===== src/rtl/semis_cmp_pkg.sv =====
// semis_cmp_pkg: shared types, default sizing and small helpers for the
// multi-channel clocked comparator front end.
package semis_cmp_pkg;

    // Filter advance policy selected by the mode pin.
    typedef enum logic {
        CONTINUOUS = 1'b0,
        STROBED    = 1'b1
    } mode_e;

    // Per-channel debounce state.
    typedef enum logic {
        STABLE  = 1'b0,
        PENDING = 1'b1
    } chan_state_e;

    // Default sizing of the array.
    localparam int DEF_CHANNELS    = 4;
    localparam int DEF_DEB_W       = 4;
    localparam int DEF_SYNC_STAGES = 2;

    // A synchronised pair proposes a new decision only when it is not at a
    // tie; the proposal is vip_s itself (vip_s=1/vin_s=0 -> 1, 0/1 -> 0).
    // Returns 1 when the pair carries a candidate that differs from cur.
    function automatic logic cand_differs(
        input logic vip_s,
        input logic vin_s,
        input logic cur
    );
        logic differs;
        if (vip_s != vin_s) begin
            differs = (vip_s != cur);
        end else begin
            differs = 1'b0;
        end
        return differs;
    endfunction

    // Advance qualifier: the filter moves every cycle in continuous mode and
    // only on strobe cycles in strobed mode, and never while disabled.
    function automatic logic advance_ok(
        input logic ena,
        input logic mode,
        input logic strobe
    );
        logic adv;
        if (!ena) begin
            adv = 1'b0;
        end else if (mode_e'(mode) == CONTINUOUS) begin
            adv = 1'b1;
        end else begin
            adv = strobe;
        end
        return adv;
    endfunction

endpackage


===== src/rtl/semis_cmp_channel.sv =====
// semis_cmp_channel: one comparator channel. Synchronises the asynchronous
// vip/vin pair, derives a candidate decision, and debounces it with a
// STABLE/PENDING state machine and a saturating run counter.
module semis_cmp_channel
    import semis_cmp_pkg::*;
#(
    parameter int DEB_W       = DEF_DEB_W,
    parameter int SYNC_STAGES = DEF_SYNC_STAGES
) (
    input  logic             clk,
    input  logic             rst_n,
    input  logic             adv,
    input  logic [DEB_W-1:0] deb_len,
    input  logic             vip,
    input  logic             vin,
    output logic             cmp_out,
    output logic             changed,
    output logic             tie
);

    // Synchroniser chains; bit 0 is the first stage, the top bit is the
    // metastability-safe output.
    logic [SYNC_STAGES-1:0] vip_sync_d;
    logic [SYNC_STAGES-1:0] vip_sync_q;
    logic [SYNC_STAGES-1:0] vin_sync_d;
    logic [SYNC_STAGES-1:0] vin_sync_q;
    logic                   vip_s;
    logic                   vin_s;

    // Debounce state.
    chan_state_e            state_d;
    chan_state_e            state_q;
    logic [DEB_W-1:0]       cnt_d;
    logic [DEB_W-1:0]       cnt_q;
    logic                   cmp_d;
    logic                   cmp_q;
    logic                   changed_d;
    logic                   changed_q;
    logic                   differs_s;
    logic [DEB_W-1:0]       cnt_inc_s;

    // Shift the raw pins into the synchroniser chains (runs regardless of ena).
    always_comb begin
        vip_sync_d = {vip_sync_q[SYNC_STAGES-2:0], vip};
        vin_sync_d = {vin_sync_q[SYNC_STAGES-2:0], vin};
    end

    // Synchroniser flops, cleared by reset so tie reads high out of reset.
    always_ff @(posedge clk or negedge rst_n) begin
        if (!rst_n) begin
            vip_sync_q <= {SYNC_STAGES{1'b0}};
            vin_sync_q <= {SYNC_STAGES{1'b0}};
        end else begin
            vip_sync_q <= vip_sync_d;
            vin_sync_q <= vin_sync_d;
        end
    end

    // Candidate evaluation and saturating counter increment.
    always_comb begin
        vip_s     = vip_sync_q[SYNC_STAGES-1];
        vin_s     = vin_sync_q[SYNC_STAGES-1];
        differs_s = cand_differs(vip_s, vin_s, cmp_q);
        if (cnt_q == {DEB_W{1'b1}}) begin
            cnt_inc_s = cnt_q;
        end else begin
            cnt_inc_s = cnt_q + DEB_W'(1'b1);
        end
    end

    // Debounce next-state: a run of disagreeing advance samples toggles the
    // decision once the run exceeds deb_len; any agreeing or tie sample
    // breaks the run. ">=" lets a lowered deb_len finish a run at once.
    always_comb begin
        state_d   = state_q;
        cnt_d     = cnt_q;
        cmp_d     = cmp_q;
        changed_d = 1'b0;
        if (adv) begin
            case (state_q)
                STABLE: begin
                    if (differs_s) begin
                        if (deb_len == {DEB_W{1'b0}}) begin
                            cmp_d     = ~cmp_q;
                            changed_d = 1'b1;
                            state_d   = STABLE;
                        end else begin
                            cnt_d   = DEB_W'(1'b1);
                            state_d = PENDING;
                        end
                    end else begin
                        state_d = STABLE;
                    end
                end
                PENDING: begin
                    if (differs_s) begin
                        if (cnt_q >= deb_len) begin
                            cmp_d     = ~cmp_q;
                            changed_d = 1'b1;
                            cnt_d     = {DEB_W{1'b0}};
                            state_d   = STABLE;
                        end else begin
                            cnt_d   = cnt_inc_s;
                            state_d = PENDING;
                        end
                    end else begin
                        cnt_d   = {DEB_W{1'b0}};
                        state_d = STABLE;
                    end
                end
                default: begin
                    cnt_d   = {DEB_W{1'b0}};
                    state_d = STABLE;
                end
            endcase
        end else begin
            changed_d = 1'b0;
        end
    end

    // Debounce state machine and registered outputs.
    always_ff @(posedge clk or negedge rst_n) begin
        if (!rst_n) begin
            state_q   <= STABLE;
            cnt_q     <= {DEB_W{1'b0}};
            cmp_q     <= 1'b0;
            changed_q <= 1'b0;
        end else begin
            state_q   <= state_d;
            cnt_q     <= cnt_d;
            cmp_q     <= cmp_d;
            changed_q <= changed_d;
        end
    end

    // Drive the channel outputs; tie is deliberately combinational.
    always_comb begin
        cmp_out = cmp_q;
        changed = changed_q;
        tie     = (vip_s == vin_s);
    end

endmodule


===== src/rtl/semis_cmp_array.sv =====
// semis_cmp_array: CHANNELS independent debounced comparator channels sharing
// one clock, one enable and one advance qualifier.
module semis_cmp_array
    import semis_cmp_pkg::*;
#(
    parameter int CHANNELS    = DEF_CHANNELS,
    parameter int DEB_W       = DEF_DEB_W,
    parameter int SYNC_STAGES = DEF_SYNC_STAGES
) (
    input  logic                clk,
    input  logic                rst_n,
    input  logic                ena,
    input  logic [CHANNELS-1:0] vip,
    input  logic [CHANNELS-1:0] vin,
    input  logic                mode,
    input  logic                strobe,
    input  logic [DEB_W-1:0]    deb_len,
    output logic [CHANNELS-1:0] cmp_out,
    output logic [CHANNELS-1:0] changed,
    output logic [CHANNELS-1:0] tie
);

    logic adv_s;

    // One advance qualifier shared by every channel.
    always_comb begin
        adv_s = advance_ok(ena, mode, strobe);
    end

    for (genvar g = 0; g < CHANNELS; g++) begin : g_chan
        semis_cmp_channel #(
            .DEB_W       (DEB_W),
            .SYNC_STAGES (SYNC_STAGES)
        ) u_chan (
            .clk     (clk),
            .rst_n   (rst_n),
            .adv     (adv_s),
            .deb_len (deb_len),
            .vip     (vip[g]),
            .vin     (vin[g]),
            .cmp_out (cmp_out[g]),
            .changed (changed[g]),
            .tie     (tie[g])
        );
    end

endmodule


===== config.mk =====
export PLATFORM = ihp-sg13g2
export DESIGN_NAME = semis_cmp_array
export DESIGN_NICKNAME = d
export VERILOG_FILES = /design/src/rtl/semis_cmp_pkg.sv /design/src/rtl/semis_cmp_channel.sv /design/src/rtl/semis_cmp_array.sv
export SDC_FILE = /design/constraint.sdc
export NUM_CORES = 1
export LEC_CHECK = 0
export BUFFER_PORTS_ARGS = -buffer_cell sg13g2_buf_2
export CAP_MARGIN = 20
export CORE_MARGIN = 20
export CORE_UTILIZATION = 52
export CTS_CLUSTER_DIAMETER = 40
export CTS_CLUSTER_SIZE = 8
export DETAILED_ROUTE_END_ITERATION = 8
export PLACE_DENSITY_LB_ADDON = 0.1
export SYNTH_ARGS = -nofsm -noshare
export SYNTH_HDL_FRONTEND = slang
export SYNTH_SLANG_ARGS = --single-unit

===== constraint.sdc =====
create_clock -name clk -period 1.1 [get_ports clk]
set_clock_uncertainty 0.15 [all_clocks]
set_input_delay 0.165 -clock clk [delete_from_list [all_inputs] [get_ports clk]]
set_output_delay 0.165 -clock clk [all_outputs]
set_load 0.01 [all_outputs]

Word-level counts from Yosys, hierarchy flattened
Index checks and enable logic that the tools add are counted. Widths: inputs -> output; s select.

Add/subtract/negate cells: 4. $mul: 0. Div/mod/pow operators: 0. Magnitude comparators: 4. Eq/ne operators: 40. Shift-type cells: 0. Mux-type cells: 85. Bitwise logic cells: 8. Reductions and logical operators: 9.

Operators by type and width (count): $mux 4 (17); $mux 1 (52); $pmux 4 s2 (4); $ne 2x2->1 const B (15); $pmux 1 s2 (12); $reduce_and 5->1 (4); $add 4x1->4 const B (4); $eq 4x4->1 const B (4); $ge 4x4->1 (4); $ne 4x4->1 const B (4); $reduce_and 4->1 (4); $ne 2x1->1 const B (5); $ne 1x1->1 (8); $not 1->1 (8); $eq 1x1->1 (4); $logic_not 4->1 (1).

Register bits after elaboration: 44. Bits in latches: 0. Memory bits (writable): 0. Bits in read-only memories: 0. Bits of input ports: 17. Output and inout port bits: 12. Memories: 0.

Depth between registers and ports, before layout
Gate-level depths: netlist of the first run.

Word-level depth: 5. Depth in mapped cells: 7. Depth with buffers taken out: 6.

Cells and area by module
Synthesis of the first run repeated with hierarchy kept, for this count alone.

Cells, all modules: 250. Area, all modules: 4052.8 um2.

By module, submodules not included: semis_cmp_channel (times used 4, cells each 62, area each 1008.7 um2); semis_cmp_array (times used 1, cells each 2, area each 18.1 um2).

Worst setup path before layout of the first run
No wires, ideal clock.

Path type: input-to-reg. Start: input port deb_len[3]. End: register g_chan[3].u_chan.cnt_q[3]. Library setup time: 0.119 ns. Data arrival time: 0.971 ns. Setup slack: -0.140 ns. Cell stages on the path: 6. Path through: or4_1 and3_2 a22oi_1 or3_1 a21oi_1 a21o_1.

Cells in the longest elaborated chain, start to end: 4.

RTL lines: start: declaration (line semis_cmp_array.sv:17) `input logic [DEB_W-1:0] deb_len,`; $ge 4x4->1 (line semis_cmp_channel.sv:97) `if (cnt_q >= deb_len) begin`; $mux 4 (line semis_cmp_channel.sv:97); $mux 4 (line semis_cmp_channel.sv:96) `if (differs_s) begin`; $pmux 4 s2 (line semis_cmp_channel.sv:80) `case (state_q)`; end signal: assignment (line semis_cmp_channel.sv:125) `cnt_q <= {DEB_W{1'b0}};`; end signal: assignment (line semis_cmp_channel.sv:130) `cnt_q <= cnt_d;`; end: declaration (line semis_cmp_channel.sv:34) `logic [DEB_W-1:0] cnt_q;`.

Parallel ways exist; a longest one is shown, timed or not. A chain may end at the register's enable or synchronous reset.

Final worst setup path of the first run
Start: register g_chan[0].u_chan.cnt_q[0]. End: register g_chan[0].u_chan.cnt_q[2].

Cells in the longest elaborated chain, start to end: 5.

RTL lines: start: declaration (line semis_cmp_channel.sv:34); start signal: assignment (line semis_cmp_channel.sv:125); start signal: assignment (line semis_cmp_channel.sv:130); $add 4x1->4 (line semis_cmp_channel.sv:67) `cnt_inc_s = cnt_q + DEB_W'(1'b1);`; $mux 4 (line semis_cmp_channel.sv:64) `if (cnt_q == {DEB_W{1'b1}}) begin`; $mux 4 (line semis_cmp_channel.sv:97); $mux 4 (line semis_cmp_channel.sv:96); $pmux 4 s2 (line semis_cmp_channel.sv:80).

Parallel ways exist; a longest one is shown, timed or not. The select of a mux whose other input is x is not followed.

==> key figures, run 1 <==
Outcome
  • Status: finished with violations
  • Failing checks: negative setup slack

Power and ir drop
  • Switch share: 24.2%
  • Clock share of power: 15.4%
  • P_sw: 1.08 mW
  • Leak: 167 nW
  • Sequential Power Share: 59.4%
  • Pwr Total: 4.47 mW
  • PwrDens: 793 mW/mm^2
  • Logic pwr share: 25.2%
  • Internal Power: 3.39 mW
  • Max VDD drop: 6.90 mV

Final layout
  • Layout area overhead: 34.8%
  • Storage cell area: 0.00218 mm^2
  • Fill count: 370
  • Nets: 413
  • Ratio of cells with drive above 1 in the final layout: 26.3%
  • Diode count: 0
  • Multi-input logic area: 0.00199 mm^2

Routing
  • Residual DRC: 0
  • Via count: 2207
  • Post-route ant nets: 0
  • DRT iter0 DRCs: 151
  • WL per Instance: 19.9 um
  • Pre-antenna DRT Iters: 4
  • Overall routed net length: 7950 um
  • Vias/cell: 5.52

Floorplan
  • Ports: 29
  • Starting Density: 53.8%
  • Die Height: 130 um
  • Die span in x: 130 um
  • Row count: 23
  • Die area: 0.0168 mm^2
  • Core box area: 0.00776 mm^2
  • # Taps: 0

Timing
  • Final hold violation count: 0
  • Slew Limit Fails: 0
  • Worst-Margin Slew: 237 ps
  • Min Tclk post-route: 1280 ps
  • Hold Slack: 43.0 ps
  • Max-fanout violation count: 0
  • RSZ-0062 raised after global routing: true
  • Period utilisation layout: 117%
  • Final WS setup: -183 ps
  • Setup violations, final: 26
  • Max Clock Freq: 0.779 GHz
  • Max_slew headroom: 90.5%

Yosys
  • Sequential area share after synthesis: 51.6%
  • Syn Inst Count: 262
  • Syn_nets: 279
  • Synth Area per Inst: 15.9 um^2
  • #FFs+latches synth: 44
  • Warnings, synthesis: 1
  • Synth area leader: dfrbpq_1
  • Post-Synthesis Cell Area: 0.00418 mm^2
  • Top FF cell, synth: dfrbpq_1
  • Area fraction of the dominant cell type after synthesis: 51.6%
  • Distinct cells, synth: 30
  • Synth area leaders: dfrbpq_1 52%, a21oi_1 5.0%, nand2_1 4.5%, nand2b_1 4.3%, o21ai_1 4.3%

Critical path
  • Worst path buffer plus inverter count: 1
  • Slowest CP cell: a221oi_1
  • Setup CP Type: reg2reg
  • Required time of the critical path: 1060 ps
  • Most used cell, CP: o21ai_1
  • Crit-path max cell delay: 250 ps
  • CP Cell Sequence: nor2b_2 -> a21oi_2 -> a221oi_1 -> o21ai_1 -> buf_4 -> o21ai_1 -> a21o_1
  • Crit-path leading delay family: compound AO/OA/AOI/OAI gates
  • Startpoint types: flip-flop
  • CP max FO: 5
  • CP endpoint kind: flip-flop
  • Worst EP arrival: 1250 ps

Placement
  • Hpwl dp: 5820 um
  • Port buffer count: 28
  • Dpl ws: -263 ps
  • Placer congestion estimate: 0.473

Clock network
  • Worst-skew pair later-pin latency: 230 ps
  • Total CTS buffers: 9
  • CTS Sinks: 44
  • Clk root buf: buf_4
  • H-tree level count: 3
  • Clock Path Buffers: 2
  • Clk slew on worst S/H paths: 60 ps
  • TritonCTS clock tree: done

Global routing
  • Largest net degree at the start of global routing: 9
  • Initial antenna violation count: 0
  • Vias in the first global route: 2154
  • Total gr overflow: 0
  • First-pass GRT wire length: 12800 um
  • Total track usage: 6.59%

Job
  • Max_cap viols: 0

Min path
  • Worst min path class: reg2reg
-- power by group through the flow --
stage | clock network, mW | registers, mW | logic (mW)
5_1_grt | 0.776 | 2.67 | 1.23
3_3_place_gp | 0 | 2.66 | 0.904
4_1_cts | 0.713 | 2.64 | 1.02
6_report | 0.688 | 2.65 | 1.13
2_1_floorplan | 0 | 2.66 | 0.540
3_5_place_dp | 0 | 2.67 | 0.925
-- state kept, by name (all words and copies together) (netlist names) --
signal and count:
g_chan.u_chan.changed 4, g_chan.u_chan.cmp_out 4, g_chan.u_chan.cnt_q 16, g_chan.u_chan.state_q 4
g_chan.u_chan.vin_sync_q 8, g_chan.u_chan.vip_sync_q 8
-- per-layer routing --
| layer | vias up | wire [um] | track usage (%) |
|---|---|---|---|
| Metal5 | - | 0 | 0 |
| Metal4 | 0 | 305 | 0 |
| Metal3 | 45 | 2950 | 8.93 |
| Metal2 | 959 | 4690 | 18.8 |
| Metal1 | 1203 | - | - |
-- per-stage QoR --
| stage | cell area, um^2 | util, % | cells | TNS, ps |
|---|---|---|---|---|
| after floorplan | 4250 | - | 262 | -427 |
| after global routing | 5630 | 72.5 | 400 | -4520 |
| after detailed placement | 5020 | 64.7 | 362 | -5020 |
| after CTS | 5490 | 70.8 | 395 | -1910 |
| after global placement | 5020 | 64.7 | 362 | -4550 |
| final | 5630 | 72.5 | 400 | -2310 |
-- synthesized netlist by cell type, types with 2 or more instances --
library cell	instances
dfrbpq_1	44
nand2_1	26
a21oi_1	23
nor2_1	21
nand2b_1	20
o21ai_1	20
buf_1	13
inv_1	12
nor2b_1	11
nand3_1	10
a22oi_1	7
a21o_1	6
a221oi_1	6
and2_1	5
nor3_1	5
nor4_1	5
or2_1	5
nand3b_1	4
xnor2_1	4
xor2_1	4
nand4_1	2
-- final cells by class --
| class | count | area share, % |
|---|---|---|
| sequential | 44 | 38.8 |
| timing repair buffer | 139 | 21.7 |
| clock inverter | 4 | 0.387 |
| clock buffer | 11 | 2.58 |
| multi-input combinational | 190 | 35.4 |
| inverter | 12 | 1.19 |
-- final timing paths --
path	startpoint	slack (ps)	endpoint	cells after the start
setup / recovery	g_chan[0].u_chan.cnt_q[0]	-180	g_chan[0].u_chan.cnt_q[2]	7
hold / removal	g_chan[0].u_chan.vip_sync_q[0]	40	g_chan[0].u_chan.vip_sync_q[1]	0
setup reg to reg	g_chan[0].u_chan.cnt_q[0]	-180	g_chan[0].u_chan.cnt_q[2]	7
hold reg to reg	g_chan[0].u_chan.vip_sync_q[0]	40	g_chan[0].u_chan.vip_sync_q[1]	0
max in group asynchronous	rst_n	470	g_chan[2].u_chan.vip_sync_q[0]	3
min in group asynchronous	rst_n	50	g_chan[1].u_chan.cnt_q[1]	1
-- layout by cell type (no fill, tap or decap), types with 5 or more instances in the layout --
cell	count
buf_2	39
a21o_1	6
nand2_1	20
a21oi_2	9
inv_1	15
nor2b_1	5
o21ai_1	20
nand2b_1	20
a221oi_1	6
a22oi_1	7
nand2_2	6
buf_1	88
dlygate4sd3_1	8
nor2_1	15
nand3_1	10
nor2_2	6
and2_1	5
buf_4	12
dfrbpq_2	15
or2_1	5
nor2b_2	6
dfrbpq_1	29
a21oi_1	14
nor4_2	6
-- worst register-to-register path: stages (launching register included) --
cell and delay, ps:
dfrbpq_2 200, nor2b_2 80, a21oi_2 80, a221oi_1 250
o21ai_1 110, buf_4 110, o21ai_1 90, a21o_1 110
-- kinds of logic after synthesis --
group / share of synthesized area, %
AOI/OAI and AO/OA: 15.1
xor gates and xnor gates: 2.78
buffers and inverters: 4.95
DFF: 51.6
muxes: 0.434
and+or+nand+nor: 25.2
-- timing repair --
item                                    in CTS  in global routing
gates resized for setup                     17                 28
endpoints found under the setup margin      23                 29
pin swaps                                   29                 20
endpoints found under the hold margin        8                  0
hold buffers                                 8                  0
setup buffers                               10                  5
Note: power is estimated with default switching activity, not from simulation.
==> inputs of run 2 (changes only) <==
PLACE_DENSITY = 0.86   (was unset)
PLACE_DENSITY_LB_ADDON = unset   (was 0.1)
clock period = 1.16 ns   (was 1.1 ns; I/O delays follow)
==> run 2 against run 1 <==
Compared with the run above: the run still ends with negative setup slack unresolved; critical path type unchanged; clock power decreased by 8.1%; largest power group unchanged; sequential power decreased by 4%; critical path depth increased by 2; largest cell class unchanged; fmax increased by 0.85%; die area unchanged; setup slack improved by 71 ps.
==> key figures, run 2 (synthesis results as in run 1) <==
Timing
  • Max-fanout violation count: 0
  • Fin Setup TNS: -853 ps
  • Final hold violation count: 0
  • Min Tclk post-route: 1270 ps
  • Period utilisation layout: 110%
  • Worst-Margin Slew: 241 ps
  • RSZ-0062 raised after global routing: true
  • Max Clock Freq: 0.786 GHz
  • Slew Limit Fails: 0
  • Max_slew headroom: 90.4%
  • Final WS setup: -113 ps
  • Setup violations, final: 18

Clock network
  • H-tree level count: 3
  • CTS Sinks: 44
  • Clk slew on worst S/H paths: 50 ps
  • Clock Path Buffers: 2
  • Total CTS buffers: 9
  • TritonCTS clock tree: done
  • Clk root buf: buf_4
  • Worst-skew pair later-pin latency: 230 ps

Floorplan
  • Starting Density: 53.8%
  • Die area: 0.0168 mm^2
  • Die Height: 130 um
  • Row count: 23
  • # Taps: 0
  • Die span in x: 130 um
  • Core box area: 0.00776 mm^2
  • Ports: 29

Final layout
  • Layout area overhead: 33.5%
  • Max reg flops: 16
  • Top Registers: g_chan.u_chan.cnt_q (16), g_chan.u_chan.vin_sync_q (8), g_chan.u_chan.vip_sync_q (8)
  • Most frequent cells in the layout: 85 x buf_1, 44 x buf_2, 29 x dfrbpq_1, 22 x nand2_1
  • Nets: 412
  • Fill count: 365
  • Final design utilization: 71.9%
  • Most common cell after layout, fill and taps aside: buf_1
  • Biggest register: g_chan.u_chan.cnt_q
  • Ratio of cells with drive above 1 in the final layout: 27.7%
  • Diode count: 0

Min path
  • Worst min path class: in2async

Power and ir drop
  • Leak: 173 nW
  • Max VDD drop: 7.59 mV
  • PwrDens: 753 mW/mm^2
  • Pwr Total: 4.20 mW

Global routing
  • Gr busiest metal: Metal2
  • Initial antenna violation count: 0
  • Total track usage: 6.70%
  • Metal4 Resource Use GR: 0.195%
  • First-pass GRT wire length: 13100 um
  • GRT Metal3 Usage: 9.28%
  • Global routing usage on Metal2: 18.6%
  • Total gr overflow: 0
  • Vias in the first global route: 2177
  • Largest net degree at the start of global routing: 9

Routing
  • Via count: 2254
  • Pre-antenna DRT Iters: 4
  • Post-route ant nets: 0
  • WL per Instance: 21.3 um
  • Overall routed net length: 8450 um
  • Vias/cell: 5.68
  • Residual DRC: 0
  • DRT iter0 DRCs: 150

Critical path
  • Setup crit start: g_chan[0].u_chan.cnt_q[0]
  • Setup CP Type: reg2reg
  • CP max FO: 4
  • Worst EP arrival: 1220 ps
  • FF-to-FF path depth: 9
  • FF-to-FF Start: g_chan[0].u_chan.cnt_q[0]
  • Required time of the critical path: 1100 ps
  • CP endpoint kind: flip-flop
  • FF-to-FF setup slack: -110 ps
  • Startpoint types: flip-flop
  • RR Endpoint: g_chan[0].u_chan.cnt_q[3]

Placement
  • Port buffer count: 28
  • Placer congestion estimate: 0.509
  • Hpwl dp: 5780 um

Job
  • Max_cap viols: 0

Outcome
  • Status: finished with violations
  • Failing checks: negative setup slack
==> run 2: cell types whose count changed in the layout (fill, tap and decap cells not counted), sizes merged <==
cell / before / now
buf: 142 / 139
==> run 2: power breakdown <==
| group | switching, mW | total (mW) | internal [mW] |
|---|---|---|---|
| Sequential | 0.151 | 2.54 | 2.38 |
| Clock | 0.337 | 0.632 | 0.295 |
| Combinational | 0.546 | 1.03 | 0.489 |
==> run 2: critical path: stages (launching register included) <==
cell      delay, ps
dfrbpq_2        200
buf_1            70
buf_1            60
buf_1           100
inv_1            80
nor2_1          100
nand2_1          90
nor2_1           80
a21oi_1          90
o21ai_1         120
==> run 2: repair_timing <==
action | CTS | global route
cloned | 0 | 0
hold buffers | 8 | 0
resized for setup | 17 | 39
pin swaps | 22 | 22
setup buffers | 13 | 2
hold endpoints to repair | 8 | 0
setup endpoints to repair | 16 | 27
==> run 2: through the flow <==
step                area [um^2]  setup WS, ps  instances  hold slack [ps]
floorplan                  4240         -61.4        262             33.6
global placement           4980          -175        362             34.7
detailed placement         4980          -224        362             34.2
CTS                        5430         -67.1        396             39.3
global route               5580          -223        397             30.8
finish                     5580          -113        397             30.9
==> run 2: metal layers <==
metal	vias to the layer above	routed length, um
Metal5	-	0
Metal4	0	393
Metal3	70	3240
Metal2	987	4810
Metal1	1197	-
==> run 2: cell type report <==
cell class / instances / area, um^2 / area share [%]
Sequential cell: 44 / 2180 / 39.1
Clock buffer: 9 / 131 / 2.34
Multi-Input combinational cell: 190 / 2000 / 35.8
Clock inverter: 4 / 21.8 / 0.390
Inverter: 12 / 72.6 / 1.30
Timing Repair Buffer: 138 / 1170 / 21.0
==> run 2: worst max-delay path by stage <==
stage / cells past startpoint / to / slack [ps]
after floorplan: 6 / g_chan[3].u_chan.cnt_q[3] / -60
after global placement: 7 / g_chan[0].u_chan.cnt_q[1] / -180
final: 9 / g_chan[0].u_chan.cnt_q[3] / -110
after detailed placement: 7 / g_chan[3].u_chan.cnt_q[3] / -220
after global routing: 9 / g_chan[0].u_chan.cnt_q[3] / -220
after CTS: 6 / g_chan[1].u_chan.cnt_q[1] / -70
==> inputs of run 3 (changes only) <==
SKIP_CTS_REPAIR_TIMING = 1   (was unset)
==> run 3 against run 2 <==
Compared with the run above: the flow still finishes with violations (negative setup slack); design area is 0.78% lower; combinational power hardly changed; first-iteration DRC count is 2.0% higher; sequential share of layout area is 0.31 points higher; non-clock buffer count stayed put; fmax is 0.57% higher; critical path depth is 2 lower; cell count stayed put.
==> key figures, run 3 (synthesis results as in run 1) <==
Floorplan
  • Core box area: 0.00776 mm^2
  • Die span in x: 130 um
  • # Taps: 0
  • Die Height: 130 um
  • Die area: 0.0168 mm^2
  • Row count: 23
  • Starting Density: 53.8%
  • Ports: 29

Power and ir drop
  • PwrDens: 753 mW/mm^2
  • Leak: 174 nW
  • Max VDD drop: 7.65 mV

Global routing
  • Total track usage: 6.25%
  • First-pass GRT wire length: 12200 um
  • Total gr overflow: 0
  • Largest net degree at the start of global routing: 9
  • Vias in the first global route: 2088
  • Initial antenna violation count: 0

Clock network
  • Clk root buf: buf_4
  • Clock Path Buffers: 2
  • CTS Sinks: 44
  • Worst-skew pair later-pin latency: 230 ps
  • H-tree level count: 3
  • Clk slew on worst S/H paths: 50 ps
  • TritonCTS clock tree: done
  • Total CTS buffers: 9

Placement
  • Cell Area, Placed: 0.00498 mm^2
  • Port buffer count: 28
  • Placer congestion estimate: 0.509
  • Hpwl dp: 5780 um
  • Dpl ws: -224 ps

Routing
  • Residual DRC: 0
  • Vias/cell: 5.69
  • Via count: 2258
  • Overall routed net length: 8290 um
  • Pre-antenna DRT Iters: 4
  • WL per Instance: 20.9 um
  • Post-route ant nets: 0
  • DRT iter0 DRCs: 153

Final layout
  • Most frequent cells in the layout: 88 x buf_1, 40 x buf_2, 29 x dfrbpq_1, 23 x nand2_1, 20 x o21ai_1
  • Nets: 412
  • Design area: 0.00553 mm^2
  • Diode count: 0
  • Layout area overhead: 32.5%
  • Biggest register: g_chan.u_chan.cnt_q
  • Ratio of cells with drive above 1 in the final layout: 24.4%
  • Fill count: 371
  • Most common cell after layout, fill and taps aside: buf_1
  • Max reg flops: 16
  • Top Registers: g_chan.u_chan.cnt_q (16), g_chan.u_chan.vin_sync_q (8), g_chan.u_chan.vip_sync_q (8)

Critical path
  • Crit-path leading delay family: compound AO/OA/AOI/OAI gates
  • Required time of the critical path: 1130 ps
  • Startpoint types: flip-flop
  • CP max FO: 4
  • Worst path buffer plus inverter count: 1
  • Worst EP arrival: 1230 ps
  • Crit-path max cell delay: 190 ps
  • CP Cell Sequence: nor2b_2 -> o21ai_1 -> a221oi_1 -> o21ai_1 -> buf_2 -> o21ai_1 -> a21o_1
  • Setup CP Type: reg2reg
  • CP endpoint kind: flip-flop
  • Slowest CP cell: dfrbpq_2
  • Most used cell, CP: o21ai_1

Timing
  • Max_slew headroom: 90.4%
  • Final hold violation count: 0
  • Min Tclk post-route: 1270 ps
  • Slew Limit Fails: 0
  • Hold Slack: 35.7 ps
  • Worst-Margin Slew: 242 ps
  • Setup violations, final: 17
  • Final WS setup: -105 ps
  • RSZ-0062 raised after global routing: true
  • Period utilisation layout: 109%
  • Max Clock Freq: 0.790 GHz
  • Max-fanout violation count: 0

Min path
  • Worst min path class: in2async

Job
  • Max_cap viols: 0

Outcome
  • Status: finished with violations
  • Failing checks: negative setup slack
-- run 3: cell types whose count changed in the layout (fill, tap and decap cells not counted), moves of 3 or more --
cell,before,now
buf_1,85,88
a21oi_2,12,5
a21oi_1,11,18
buf_2,44,40
-- run 3: layout make-up --
cell class                 count  area [um^2]  share of cell area, %
clock inverter                 4         21.8                  0.393
clock buffer                   9          131                   2.36
sequential                    44         2180                   39.4
timing repair buffer         138         1180                   21.3
inverter                      12         68.9                   1.25
multi-input combinational    190         1950                   35.2
-- run 3: layer usage --
metal,vias to the layer above,GRT usage [%],wire [um]
Metal1,1200,-,-
Metal2,982,16.9,4750
Metal3,76,9.08,3160
Metal4,0,0.139,377
Metal5,-,0,0
-- run 3: final timing paths --
| check | from | endpoint | slack [ps] | depth (start not counted) |
|---|---|---|---|---|
| min | rst_n | g_chan[1].u_chan.cnt_q[2] | 40 | 1 |
| max in group asynchronous | rst_n | g_chan[1].u_chan.cnt_q[0] | 510 | 2 |
| min reg2reg | g_chan[0].u_chan.vin_sync_q[0] | g_chan[0].u_chan.vin_sync_q[1] | 50 | 0 |
| max | g_chan[0].u_chan.cnt_q[0] | g_chan[0].u_chan.cnt_q[1] | -110 | 7 |
| min in group clk | g_chan[0].u_chan.vin_sync_q[0] | g_chan[0].u_chan.vin_sync_q[1] | 50 | 0 |
| max reg2reg | g_chan[0].u_chan.cnt_q[0] | g_chan[0].u_chan.cnt_q[1] | -110 | 7 |
-- run 3: where the power goes --
group / switching (mW) / internal (mW) / total, mW
combinational: 0.525 / 0.484 / 1.01
sequential: 0.143 / 2.38 / 2.53
clock: 0.335 / 0.295 / 0.631
-- run 3: metrics by stage --
step	cells	util [%]	total power, mW	TNS (ps)
after global placement	362	64.2	3.34	-2570
after floorplan	262	-	3.03	-119
after CTS	375	66.2	4.02	-691
after detailed placement	362	64.2	3.39	-3630
after global routing	397	71.3	4.37	-2840
final	397	71.3	4.17	-877
